===== src/rtl/spi_pixel_master.sv =====
// SPI mode-0 initiator: one full-duplex PIXEL_BITS frame per accepted request, MSB first.
// Define SPI_MASTER_PXRDY_EN to emit a registered px_rdy_o pulse the cycle after done_o.
module spi_pixel_master #(
   parameter int unsigned PIXEL_BITS = 24,
   parameter int unsigned CLK_DIV    = 4
) (
   input  logic                  clk_i,
   input  logic                  nreset_i,
   input  logic                  start_i,
   input  logic [PIXEL_BITS-1:0] tx_px_i,
   output logic                  busy_o,
   output logic                  done_o,
   output logic [PIXEL_BITS-1:0] rx_px_o,
   output logic                  spi_sck_o,
   output logic                  spi_cs_o,
   output logic                  spi_sdo_o,
   input  logic                  spi_sdi_i,
   output logic                  px_rdy_o
);

   localparam int unsigned   BW       = (PIXEL_BITS > 1) ? $clog2(PIXEL_BITS) : 1;
   localparam logic [7:0]    PH_LAST  = 8'(CLK_DIV - 1);
   localparam logic [BW-1:0] BIT_LAST = BW'(PIXEL_BITS - 1);

   typedef enum logic [2:0] {
      ST_IDLE,
      ST_SETUP,
      ST_SHIFT,
      ST_HOLD,
      ST_GAP
   } state_e;

   state_e                state_q, state_d;
   logic [7:0]            ph_q, ph_d;
   logic [BW-1:0]         bit_q, bit_d;
   logic                  hi_q, hi_d;
   logic                  ph_end;
   logic [PIXEL_BITS-1:0] tx_sr_q, tx_sr_d;
   logic [PIXEL_BITS-1:0] rx_sr_q, rx_sr_d;
   logic [PIXEL_BITS-1:0] rx_px_q, rx_px_d;
   logic                  sck_q, sck_d;
   logic                  cs_q, cs_d;
   logic                  sdo_q, sdo_d;
   logic                  busy_q, busy_d;
   logic                  done_q, done_d;
   logic                  px_rdy_q, px_rdy_d;

   always_ff @(posedge clk_i or negedge nreset_i) begin
      if (!nreset_i) begin
         state_q  <= ST_IDLE;
         ph_q     <= '0;
         bit_q    <= '0;
         hi_q     <= 1'b0;
         tx_sr_q  <= '0;
         rx_sr_q  <= '0;
         rx_px_q  <= '0;
         sck_q    <= 1'b0;
         cs_q     <= 1'b1;
         sdo_q    <= 1'b0;
         busy_q   <= 1'b0;
         done_q   <= 1'b0;
         px_rdy_q <= 1'b0;
      end else begin
         state_q  <= state_d;
         ph_q     <= ph_d;
         bit_q    <= bit_d;
         hi_q     <= hi_d;
         tx_sr_q  <= tx_sr_d;
         rx_sr_q  <= rx_sr_d;
         rx_px_q  <= rx_px_d;
         sck_q    <= sck_d;
         cs_q     <= cs_d;
         sdo_q    <= sdo_d;
         busy_q   <= busy_d;
         done_q   <= done_d;
         px_rdy_q <= px_rdy_d;
      end
   end

   // Every non-idle state is CLK_DIV cycles long; SHIFT splits each bit into a high and a low phase.
   always_comb begin
      state_d = state_q;
      ph_d    = ph_q;
      bit_d   = bit_q;
      hi_d    = hi_q;
      ph_end  = (ph_q == PH_LAST);
      if (state_q != ST_IDLE) begin
         ph_d = ph_end ? '0 : ph_q + 8'd1;
      end
      unique case (state_q)
         ST_IDLE: begin
            if (start_i) begin
               state_d = ST_SETUP;
               ph_d    = '0;
               bit_d   = '0;
               hi_d    = 1'b1;
            end
         end
         ST_SETUP: if (ph_end) state_d = ST_SHIFT;
         ST_SHIFT: begin
            if (ph_end) begin
               if (hi_q) begin
                  hi_d = 1'b0;
               end else if (bit_q == BIT_LAST) begin
                  state_d = ST_HOLD;
               end else begin
                  bit_d = bit_q + BW'(1);
                  hi_d  = 1'b1;
               end
            end
         end
         ST_HOLD: if (ph_end) state_d = ST_GAP;
         ST_GAP:  if (ph_end) state_d = ST_IDLE;
         default: state_d = ST_IDLE;
      endcase
   end

   // Outputs are decoded from the current state and registered, so pins trail the FSM by one
   // cycle; shifts key off the sck_d/sck_q pair so data moves on the same edge as the pin.
   always_comb begin
      sck_d   = (state_q == ST_SHIFT) && hi_q;
      cs_d    = !(state_q inside {ST_SETUP, ST_SHIFT, ST_HOLD});
      busy_d  = (state_q != ST_IDLE);
      done_d  = (state_q == ST_GAP) && (ph_q == '0);
      tx_sr_d = tx_sr_q;
      rx_sr_d = rx_sr_q;
      rx_px_d = rx_px_q;
      if ((state_q == ST_IDLE) && start_i) begin
         tx_sr_d = tx_px_i;
      end else if (sck_q && !sck_d && (bit_q != BIT_LAST)) begin
         tx_sr_d = {tx_sr_q[PIXEL_BITS-2:0], 1'b0};
      end
      if (sck_d && !sck_q) begin
         rx_sr_d = {rx_sr_q[PIXEL_BITS-2:0], spi_sdi_i};
      end
      if (done_d) begin
         rx_px_d = rx_sr_q;
      end
      sdo_d = (state_q != ST_IDLE) ? tx_sr_d[PIXEL_BITS-1] : 1'b0;
`ifdef SPI_MASTER_PXRDY_EN
      px_rdy_d = done_q;
`else
      px_rdy_d = 1'b0;
`endif
   end

   assign busy_o    = busy_q;
   assign done_o    = done_q;
   assign rx_px_o   = rx_px_q;
   assign spi_sck_o = sck_q;
   assign spi_cs_o  = cs_q;
   assign spi_sdo_o = sdo_q;
   assign px_rdy_o  = px_rdy_q;

endmodule


===== config.mk =====
export PLATFORM = asap7
export DESIGN_NAME = spi_pixel_master
export DESIGN_NICKNAME = d
export VERILOG_FILES = /design/src/rtl/spi_pixel_master.sv
export SDC_FILE = /design/constraint.sdc
export NUM_CORES = 1
export LEC_CHECK = 0
export BUFFER_PORTS_ARGS = -buffer_cell BUFx2_ASAP7_75t_R
export CAP_MARGIN = 20
export CORE_AREA = 1 1 11.9 12.1
export CORNER = BC
export CTS_CLUSTER_DIAMETER = 8
export DETAILED_ROUTE_END_ITERATION = 8
export DIE_AREA = 0 0 12.9 13.1
export PLACE_DENSITY = 0.82
export SETUP_SLACK_MARGIN = 5.0
export SYNTH_ARGS = -nofsm -noshare
export SYNTH_HDL_FRONTEND = slang
export SYNTH_SLANG_ARGS = --single-unit

===== constraint.sdc =====
# times in ps, capacitances in fF
create_clock -name clk_i -period 199 [get_ports clk_i]
set_clock_uncertainty 5 [all_clocks]
set_input_delay 29.85 -clock clk_i [delete_from_list [all_inputs] [get_ports clk_i]]
set_output_delay 29.85 -clock clk_i [all_outputs]
set_load 5 [all_outputs]

==> flow_summary.ini, run 1 <==
[die]
die_area_um2 = 169.0
core_area_um2 = 117.2
num_io_pins = 58
initial_core_util_pct = 58.53
rows = 40
fp.dieH_um = 13.10
die_x_um = 12.90

[sta]
rsz0062_at_grt = no
setup_violations = 0
tightestPinTransition_ps = 64.90
drv_slew = 0
period_share_pct = 97.79
tns_ps = 0
fmax_mhz = 5139
hold_viol_final = 0
layout_min_cycle_time_ps = 194.6
fin_ws_ps = 4.402
slew_headroom_pct = 79.72

[placed_design]
placedInstanceArea_um2 = 79.34
gp_congestion = 0.5845
io_buffers = 56
place_worst_setup_slack_ps = -3.391
dpl.hpwl_um = 880.1

[cells_and_area]
final_cell_mix = DFFASRHQNx1, TIEHIx1, BUFx2
final_core_util_pct = 72.50
antenna_cells = 0
final_layout_size_suffix_gt1_share_pct = 36.09
area_growth_pct = 23.86
fin_area_um2 = 84.99
nets = 688

[clock_network]
path_clk_slew_ps = 22
cts_tree = built
cts.htree.levels = 3
insertion_delay_ps = 49
cts_buffer_depth = 2
cts_made_buffers = 9
cts-root-buf = BUFx4
cts_num_sinks = 94

[synth]
synth_seq_cells = 94
syn_inst = 452
ys_seq_area_share_pct = 51.93
netlist_area_um2 = 68.61
yosysWarnings = 1
synth_top_area_share_pct = 51.93
synth_cell_types = 40
yosysTopAreaCell = DFFASRHQNx1
syn_area_per_cell_um2 = 0.1518
ys_top_cells_by_area = DFFASRHQNx1, AOI21x1, INVx1, NOR2x1, AO32x1

[grt]
grt_max_degree = 26
grt_first_pass_wirelength_um = 2113
grtUsageTotal_pct = 9.613
gr-total-overflow = 0
grt_pass1_vias = 4591

[setup_path]
criticalPathCategory = reg2reg
cpPeakStageDelay_ps = 51
r2r_cells = 6
worst_setup_path_end_kind = flip-flop
arrival_ps = 224
cp-start-kind = flip-flop
critPathMaxFanout = 24
rr_endpoint = rx_px_o[21]$_DFFE_PN0P_
required_ps = 229
rr_startpoint = state_q[0]$_DFFE_PN0P_
cp_cell_sequence = BUFx3, NAND2x1, OR4x2, BUFx12f, OA21x2, AOI21x1
cp_slowest_cell = DFFASRHQNx1
reg2reg_slack_ps = 4

[drt]
drtIter0Drc = 148
first_pass_iters = 4
ant_nets = 0
vias = 4906
drc = 0
routed_wl_um = 1301
routedWlPerCell_um = 1.746
viasPerCell = 6.585

[min_path]
hold_path.class = in2reg
hold_path_depth = 3
min_from = start_i
holdPathEnd = tx_sr_q[0]$_DFFE_PN0P_

[pwr]
pwr_density_cell_nw_per_um2 = 36430
fin_total_pwr_mw = 3.096
power.leakage_nw = 41.76
ir_drop_uv = 16020

[run]
cap_viol_max_count = 0

[run_status]
outcome = completed
## where the power goes
group	internal (mW)	leakage, nW	switching, mW
registers	1.05	10.5	0.250
logic	0.653	30.0	0.729
clock network	0.168	1.26	0.244
## area by class of cell
type / instances / area, µm²
Sequential cell: 94 / 35.63
Fill cell: 572 / 32.24
Multi-Input combinational cell: 258 / 26.90
Timing Repair Buffer: 132 / 11.24
Tie cell: 95 / 4.155
Inverter: 70 / 3.076
Tap cell: 80 / 2.333
Clock buffer: 12 / 1.298
Clock inverter: 4 / 0.3499
## critical path: cells and delay by family (launching register included)
family	cells	cell delay [ps]
compound gates	2	32
simple gates	2	45
buf+inv	2	38
flops	1	51
## kinds of logic (layout without fill, tap and decap cells)
logic type	count (synthesis)	count (layout)	share of synthesized area (%)
compound gates	149	150	24.14
simple gates	107	107	14.68
buf+inv	99	218	8.882
flops	94	94	51.93
other cells	2	95	0.1275
xor+xnor	1	1	0.2337
## stage by stage
step                      std cells  hold slack, ps
after floorplan                 545         -0.9417
after global placement          682           35.64
after detailed placement        682           36.24
after CTS                       736          0.6753
after global routing            745           6.447
final                           745           8.742
## per-layer routing
layer  routed length, µm  track usage (%)
M3                   689            20.13
M5                    36            2.981
M7                     0                0
M6                     0                0
M2                   427            21.28
M4                   149            2.914
## worst max path at each step
stage / cells after the start / slack [ps] / start / endpoint
2_1_floorplan: 6 / 8 / bit_q[0]$_DFFE_PN0P_ / tx_sr_q[23]$_DFF_PN0_
3_3_place_gp: 4 / -0.7 / state_q[0]$_DFFE_PN0P_ / tx_sr_q[0]$_DFFE_PN0P_
3_5_place_dp: 4 / -3 / state_q[0]$_DFFE_PN0P_ / tx_sr_q[0]$_DFFE_PN0P_
4_1_cts: 4 / 3 / state_q[1]$_DFFE_PN0P_ / tx_sr_q[0]$_DFFE_PN0P_
5_1_grt: 6 / 4 / state_q[0]$_DFFE_PN0P_ / rx_px_o[12]$_DFFE_PN0P_
6_report: 6 / 4 / state_q[0]$_DFFE_PN0P_ / rx_px_o[21]$_DFFE_PN0P_
## registers in the layout, summed over array words and instances, names as in the netlist
register,flops
rx_px_o,24
rx_sr_q,24
tx_sr_q,24
ph_q,8
bit_q,5
state_q,3
busy_o,1
done_o,1
hi_q,1
spi_cs_o,1
spi_sck_o,1
spi_sdo_o,1
## synth_stat cells
master        n
DFFASRHQNx1  94
INVx1        69
AOI21x1      48
NOR2x1       33
AND2x2       28
OA21x2       27
AO32x1       24
AO21x1       20
AO21x2       18
BUFx2        11
AND3x1        8
AND4x1        7
BUFx3         7
BUFx6f        7
NAND2x1       7
OA211x2       4
OR3x1         4
OR4x1         4
AND5x1        3
AND4x2        2
BUFx4f        2
BUFx8         2
NOR3x1        2
OAI22x1       2
OR2x2         2
OR4x2         2
OR5x1         2
AO221x1       1
AO31x2        1
AO33x2        1
AOI211x1      1
INVx2         1
NAND3x1       1
NOR2x2        1
OA31x2        1
OA33x2        1
OR3x2         1
TIEHIx1       1
TIELOx1       1
XOR2x2        1
## what timing repair did
action | CTS | global route
gates resized for setup | 0 | 5
endpoints found under the setup margin | 24 | 60
gates cloned | 0 | 2
setup buffers | 6 | 6
hold buffers | 32 | 1
pin swaps | 1 | 2
hold endpoints to repair | 41 | 1
No activity file was read; power rests on OpenSTA's default activity.
==> inputs of run 2 (changes only) <==
Settings changed: RECOVER_POWER set to 25.
==> run 2 against run 1 <==
Die area is the same. Largest cell class unchanged. Register-to-register slack is essentially flat. Power is essentially flat.
==> flow_summary.ini, run 2 (synthesis gave the netlist of run 1 again) <==
[cells_and_area]
antenna_cells = 0
fillers = 578
final_core_util_pct = 72.31
final_layout_size_suffix_gt1_share_pct = 36.09
area_growth_pct = 23.55
final_cell_mix = DFFASRHQNx1, TIEHIx1, BUFx2
nets = 688

[pwr]
ir_drop_uv = 16020
pwr_density_cell_nw_per_um2 = 36500
fin_total_pwr_mw = 3.094
power.leakage_nw = 41.50

[setup_path]
rr_startpoint = state_q[0]$_DFFE_PN0P_
rr_endpoint = rx_px_o[21]$_DFFE_PN0P_
criticalPathCategory = reg2reg
cp-start-kind = flip-flop
r2r_cells = 6
cp_cell_sequence = BUFx3, NAND2x1, OR4x2, BUFx12f, OA21x2, AOI21x1
cpPeakStageDelay_ps = 51
cp_slowest_cell = DFFASRHQNx1
arrival_ps = 224
required_ps = 229
critPathTopFamily = flip-flops
path_buf_inv = 2
critPathMaxFanout = 24
reg2reg_slack_ps = 4
worst_setup_path_end_kind = flip-flop

[grt]
grt_pass1_vias = 4591
gr-total-overflow = 0
grt_max_degree = 26
grt_first_pass_wirelength_um = 2113
grtUsageTotal_pct = 9.613

[drt]
drtIter0Drc = 148
vias = 4912
drc = 0
ant_nets = 0
first_pass_iters = 4
routedWlPerCell_um = 1.748
routed_wl_um = 1302
viasPerCell = 6.593

[die]
initial_core_util_pct = 58.53
core_area_um2 = 117.2
fp.dieH_um = 13.10
die_x_um = 12.90
num_io_pins = 58
rows = 40
die_area_um2 = 169.0

[run_status]
outcome = completed

[clock_network]
cts_made_buffers = 9
cts_num_sinks = 94
insertion_delay_ps = 49
path_clk_slew_ps = 20
cts-root-buf = BUFx4
cts.htree.levels = 3
cts_buffer_depth = 2
cts_tree = built

[sta]
rsz0062_at_grt = no
slew_headroom_pct = 75.39
hold_viol_final = 0
setup_violations = 0
period_share_pct = 97.86
tightestPinTransition_ps = 78.75
layout_min_cycle_time_ps = 194.7
drv_slew = 0
tns_ps = 0
fin_ws_ps = 4.255
fmax_mhz = 5135

[placed_design]
dpl.hpwl_um = 880.1
io_buffers = 56
gp_congestion = 0.5845
place_worst_setup_slack_ps = -3.391

[min_path]
hold_path.class = in2async

[run]
cap_viol_max_count = 0
-- run 2: cell types whose count changed in the layout (fill, tap and decap cells not counted) --
cell    delta
BUFx6f     -3
BUFx2      +3
-- run 2: how the worst max path moves through the flow --
stage                            from                      end  depth (start not counted)
2_1_floorplan    bit_q[0]$_DFFE_PN0P_    tx_sr_q[23]$_DFF_PN0_                          6
4_1_cts        state_q[1]$_DFFE_PN0P_   tx_sr_q[0]$_DFFE_PN0P_                          4
3_5_place_dp   state_q[0]$_DFFE_PN0P_   tx_sr_q[0]$_DFFE_PN0P_                          4
5_1_grt        state_q[0]$_DFFE_PN0P_  rx_px_o[12]$_DFFE_PN0P_                          6
6_report       state_q[0]$_DFFE_PN0P_  rx_px_o[21]$_DFFE_PN0P_                          6
3_3_place_gp   state_q[0]$_DFFE_PN0P_   tx_sr_q[0]$_DFFE_PN0P_                          4
-- run 2: final cells by class --
cell class	count	area [µm²]	share of cell area (%)
sequential	94	35.63	42.04
multi-input combinational	258	26.90	31.73
timing repair buffer	132	11.02	13.00
tie	95	4.155	4.902
inverter	70	3.076	3.629
tap	80	2.333	2.752
clock buffer	12	1.298	1.531
clock inverter	4	0.3499	0.4128
-- run 2: worst min-delay path, delay by kind of cell --
| family | cells | cell delay [ps] |
|---|---|---|
| buf+inv | 4 | 51 |
-- run 2: layer usage --
layer	track usage, %	routed length (µm)
M2	21.28	428
M6	0	0
M3	20.13	689
M7	0	0
M5	2.981	36
M4	2.914	148
-- run 2: repair_timing --
item | 4_1_cts | 5_1_grt
hold buffers | 32 | 1
setup buffers | 6 | 6
pin swaps | 1 | 2
cloned | 0 | 2
endpoints found under the hold margin | 41 | 1
endpoints found under the setup margin | 24 | 60
resized for setup | 0 | 5
-- run 2: report_power, final --
| part | total (mW) | switching, mW | internal, mW |
|---|---|---|---|
| Clock | 0.413 | 0.244 | 0.168 |
| Sequential | 1.30 | 0.250 | 1.05 |
| Combinational | 1.38 | 0.729 | 0.651 |
| Total | 3.09 | 1.22 | 1.87 |
-- run 2: metrics by stage --
stage / area, µm² / hold slack (ps) / std cells
floorplan: 72.68 / -0.9417 / 545
global placement: 79.34 / 35.64 / 682
detailed placement: 79.34 / 36.24 / 682
CTS: 83.85 / 0.6753 / 736
global route: 84.77 / 6.447 / 745
finish: 84.77 / 6.894 / 745
==> inputs of run 3 (changes only) <==
Settings changed: CORE_AREA 1 1 11.9 12.1 to 1 1 11 13.2, DIE_AREA 0 0 12.9 13.1 to 0 0 12 14.2, PLACE_DENSITY 0.82 to 0.81.
==> run 3 against run 2 <==
Utilization fell by 1.4 points. Via count fell by 2.3%. Clock power rose by 2%. Global-route usage fell by 0.40 points. Die area rose by 0.83%.
==> flow_summary.ini, run 3 (synthesis gave the netlist of run 1 again) <==
[run_status]
outcome = completed

[die]
initial_core_util_pct = 58.13
die_x_um = 12
fp.dieH_um = 14.20
die_area_um2 = 170.4
rows = 44
num_io_pins = 58
core_area_um2 = 118.0

[drt]
viasPerCell = 6.500
routedWlPerCell_um = 1.683
routed_wl_um = 1242
drc = 0
first_pass_iters = 3
ant_nets = 0
vias = 4797
drtIter0Drc = 149

[cells_and_area]
fillers = 584
area_growth_pct = 22.06
final_layout_size_suffix_gt1_share_pct = 34.77
final_cell_mix = DFFASRHQNx1, TIEHIx1, BUFx2
nets = 673
antenna_cells = 0
final_cells = 738

[pwr]
pwr_density_cell_nw_per_um2 = 36800
fin_total_pwr_mw = 3.082
power.leakage_nw = 39.76
ir_drop_uv = 13480

[setup_path]
critPathMaxFanout = 17
r2r_cells = 5
worst_setup_path_end_kind = flip-flop
required_ps = 239
cp-start-kind = flip-flop
criticalPathCategory = reg2reg
arrival_ps = 232

[sta]
fin_hold_ws_ps = 5.743
hold_viol_final = 0
tightestPinTransition_ps = 116.1
layout_min_cycle_time_ps = 191.7
drv_slew = 0
setup_violations = 0
period_share_pct = 96.32
fin_ws_ps = 7.331
tns_ps = 0
rsz0062_at_grt = yes
fmax_mhz = 5217
slew_headroom_pct = 63.71

[run]
cap_viol_max_count = 0

[min_path]
hold_path.class = in2reg
hold_path_depth = 3

[clock_network]
path_clk_slew_ps = 20
insertion_delay_ps = 47
cts_made_buffers = 9
cts.htree.levels = 3
cts_buffer_depth = 2
cts-root-buf = BUFx4
cts_tree = built
cts_num_sinks = 94

[grt]
grt_pass1_vias = 4548
gr-total-overflow = 0
grt_max_degree = 34
grt_first_pass_wirelength_um = 2087
grtUsageTotal_pct = 9.215

[placed_design]
io_buffers = 56
gp_congestion = 0.5378
dp_cells = 688
place_worst_setup_slack_ps = 5.103
dpl.hpwl_um = 893.7
-- run 3: worst max-delay path, stage by stage (launching register included) --
cell	delay (ps)
DFFASRHQNx1	61
AND4x2	37
BUFx3	28
NOR2x1	12
AO32x1	24
AO21x2	18
-- run 3: routing by layer --
layer	GRT usage [%]	wire length [µm]
M3	20.27	678
M2	19.61	411
M5	2.644	36
M6	0	0
M4	2.321	115
M7	0	0
-- run 3: path summary, 6_finish.rpt --
check | startpoint | endpoint | slack [ps]
max in group asynchronous | nreset_i | tx_sr_q[12]$_DFFE_PN0P_ | 95
hold / removal | start_i | tx_sr_q[23]$_DFF_PN0_ | 6
setup / recovery | state_q[1]$_DFFE_PN0P_ | tx_sr_q[22]$_DFFE_PN0P_ | 7
hold reg to reg | rx_sr_q[23]$_DFFE_PN0P_ | rx_px_o[23]$_DFFE_PN0P_ | 36
min in group asynchronous | nreset_i | rx_sr_q[14]$_DFFE_PN0P_ | 10
setup reg to reg | state_q[1]$_DFFE_PN0P_ | tx_sr_q[22]$_DFFE_PN0P_ | 7
-- run 3: final cells by class --
class / count / area (µm²) / share of cell area [%]
Tap cell: 88 / 2.566 / 3.064
Inverter: 70 / 3.076 / 3.673
Clock inverter: 2 / 0.1750 / 0.2089
Clock buffer: 14 / 1.545 / 1.845
Timing Repair Buffer: 118 / 9.739 / 11.63
Multi-Input combinational cell: 257 / 26.86 / 32.07
Sequential cell: 94 / 35.63 / 42.55
Tie cell: 95 / 4.155 / 4.962
-- run 3: where the power goes --
part / switching [mW] / leakage (nW) / internal (mW)
sequential: 0.259 / 10.5 / 1.05
combinational: 0.713 / 27.9 / 0.635
clock: 0.232 / 1.33 / 0.190
-- run 3: through the flow --
stage                     utilization (%)  cell area, µm²
after detailed placement            67.22           79.34
after CTS                           70.86           83.65
final                               70.95           83.75
after global routing                70.95           83.75
after floorplan                         -           72.68
after global placement              67.22           79.34
-- run 3: what timing repair did --
item                                    4_1_cts  5_1_grt
gates resized for setup                       0        6
setup buffers                                 3        0
cloned                                        0        0
endpoints found under the hold margin        45        0
endpoints found under the setup margin       28       25
hold buffers                                 31        0
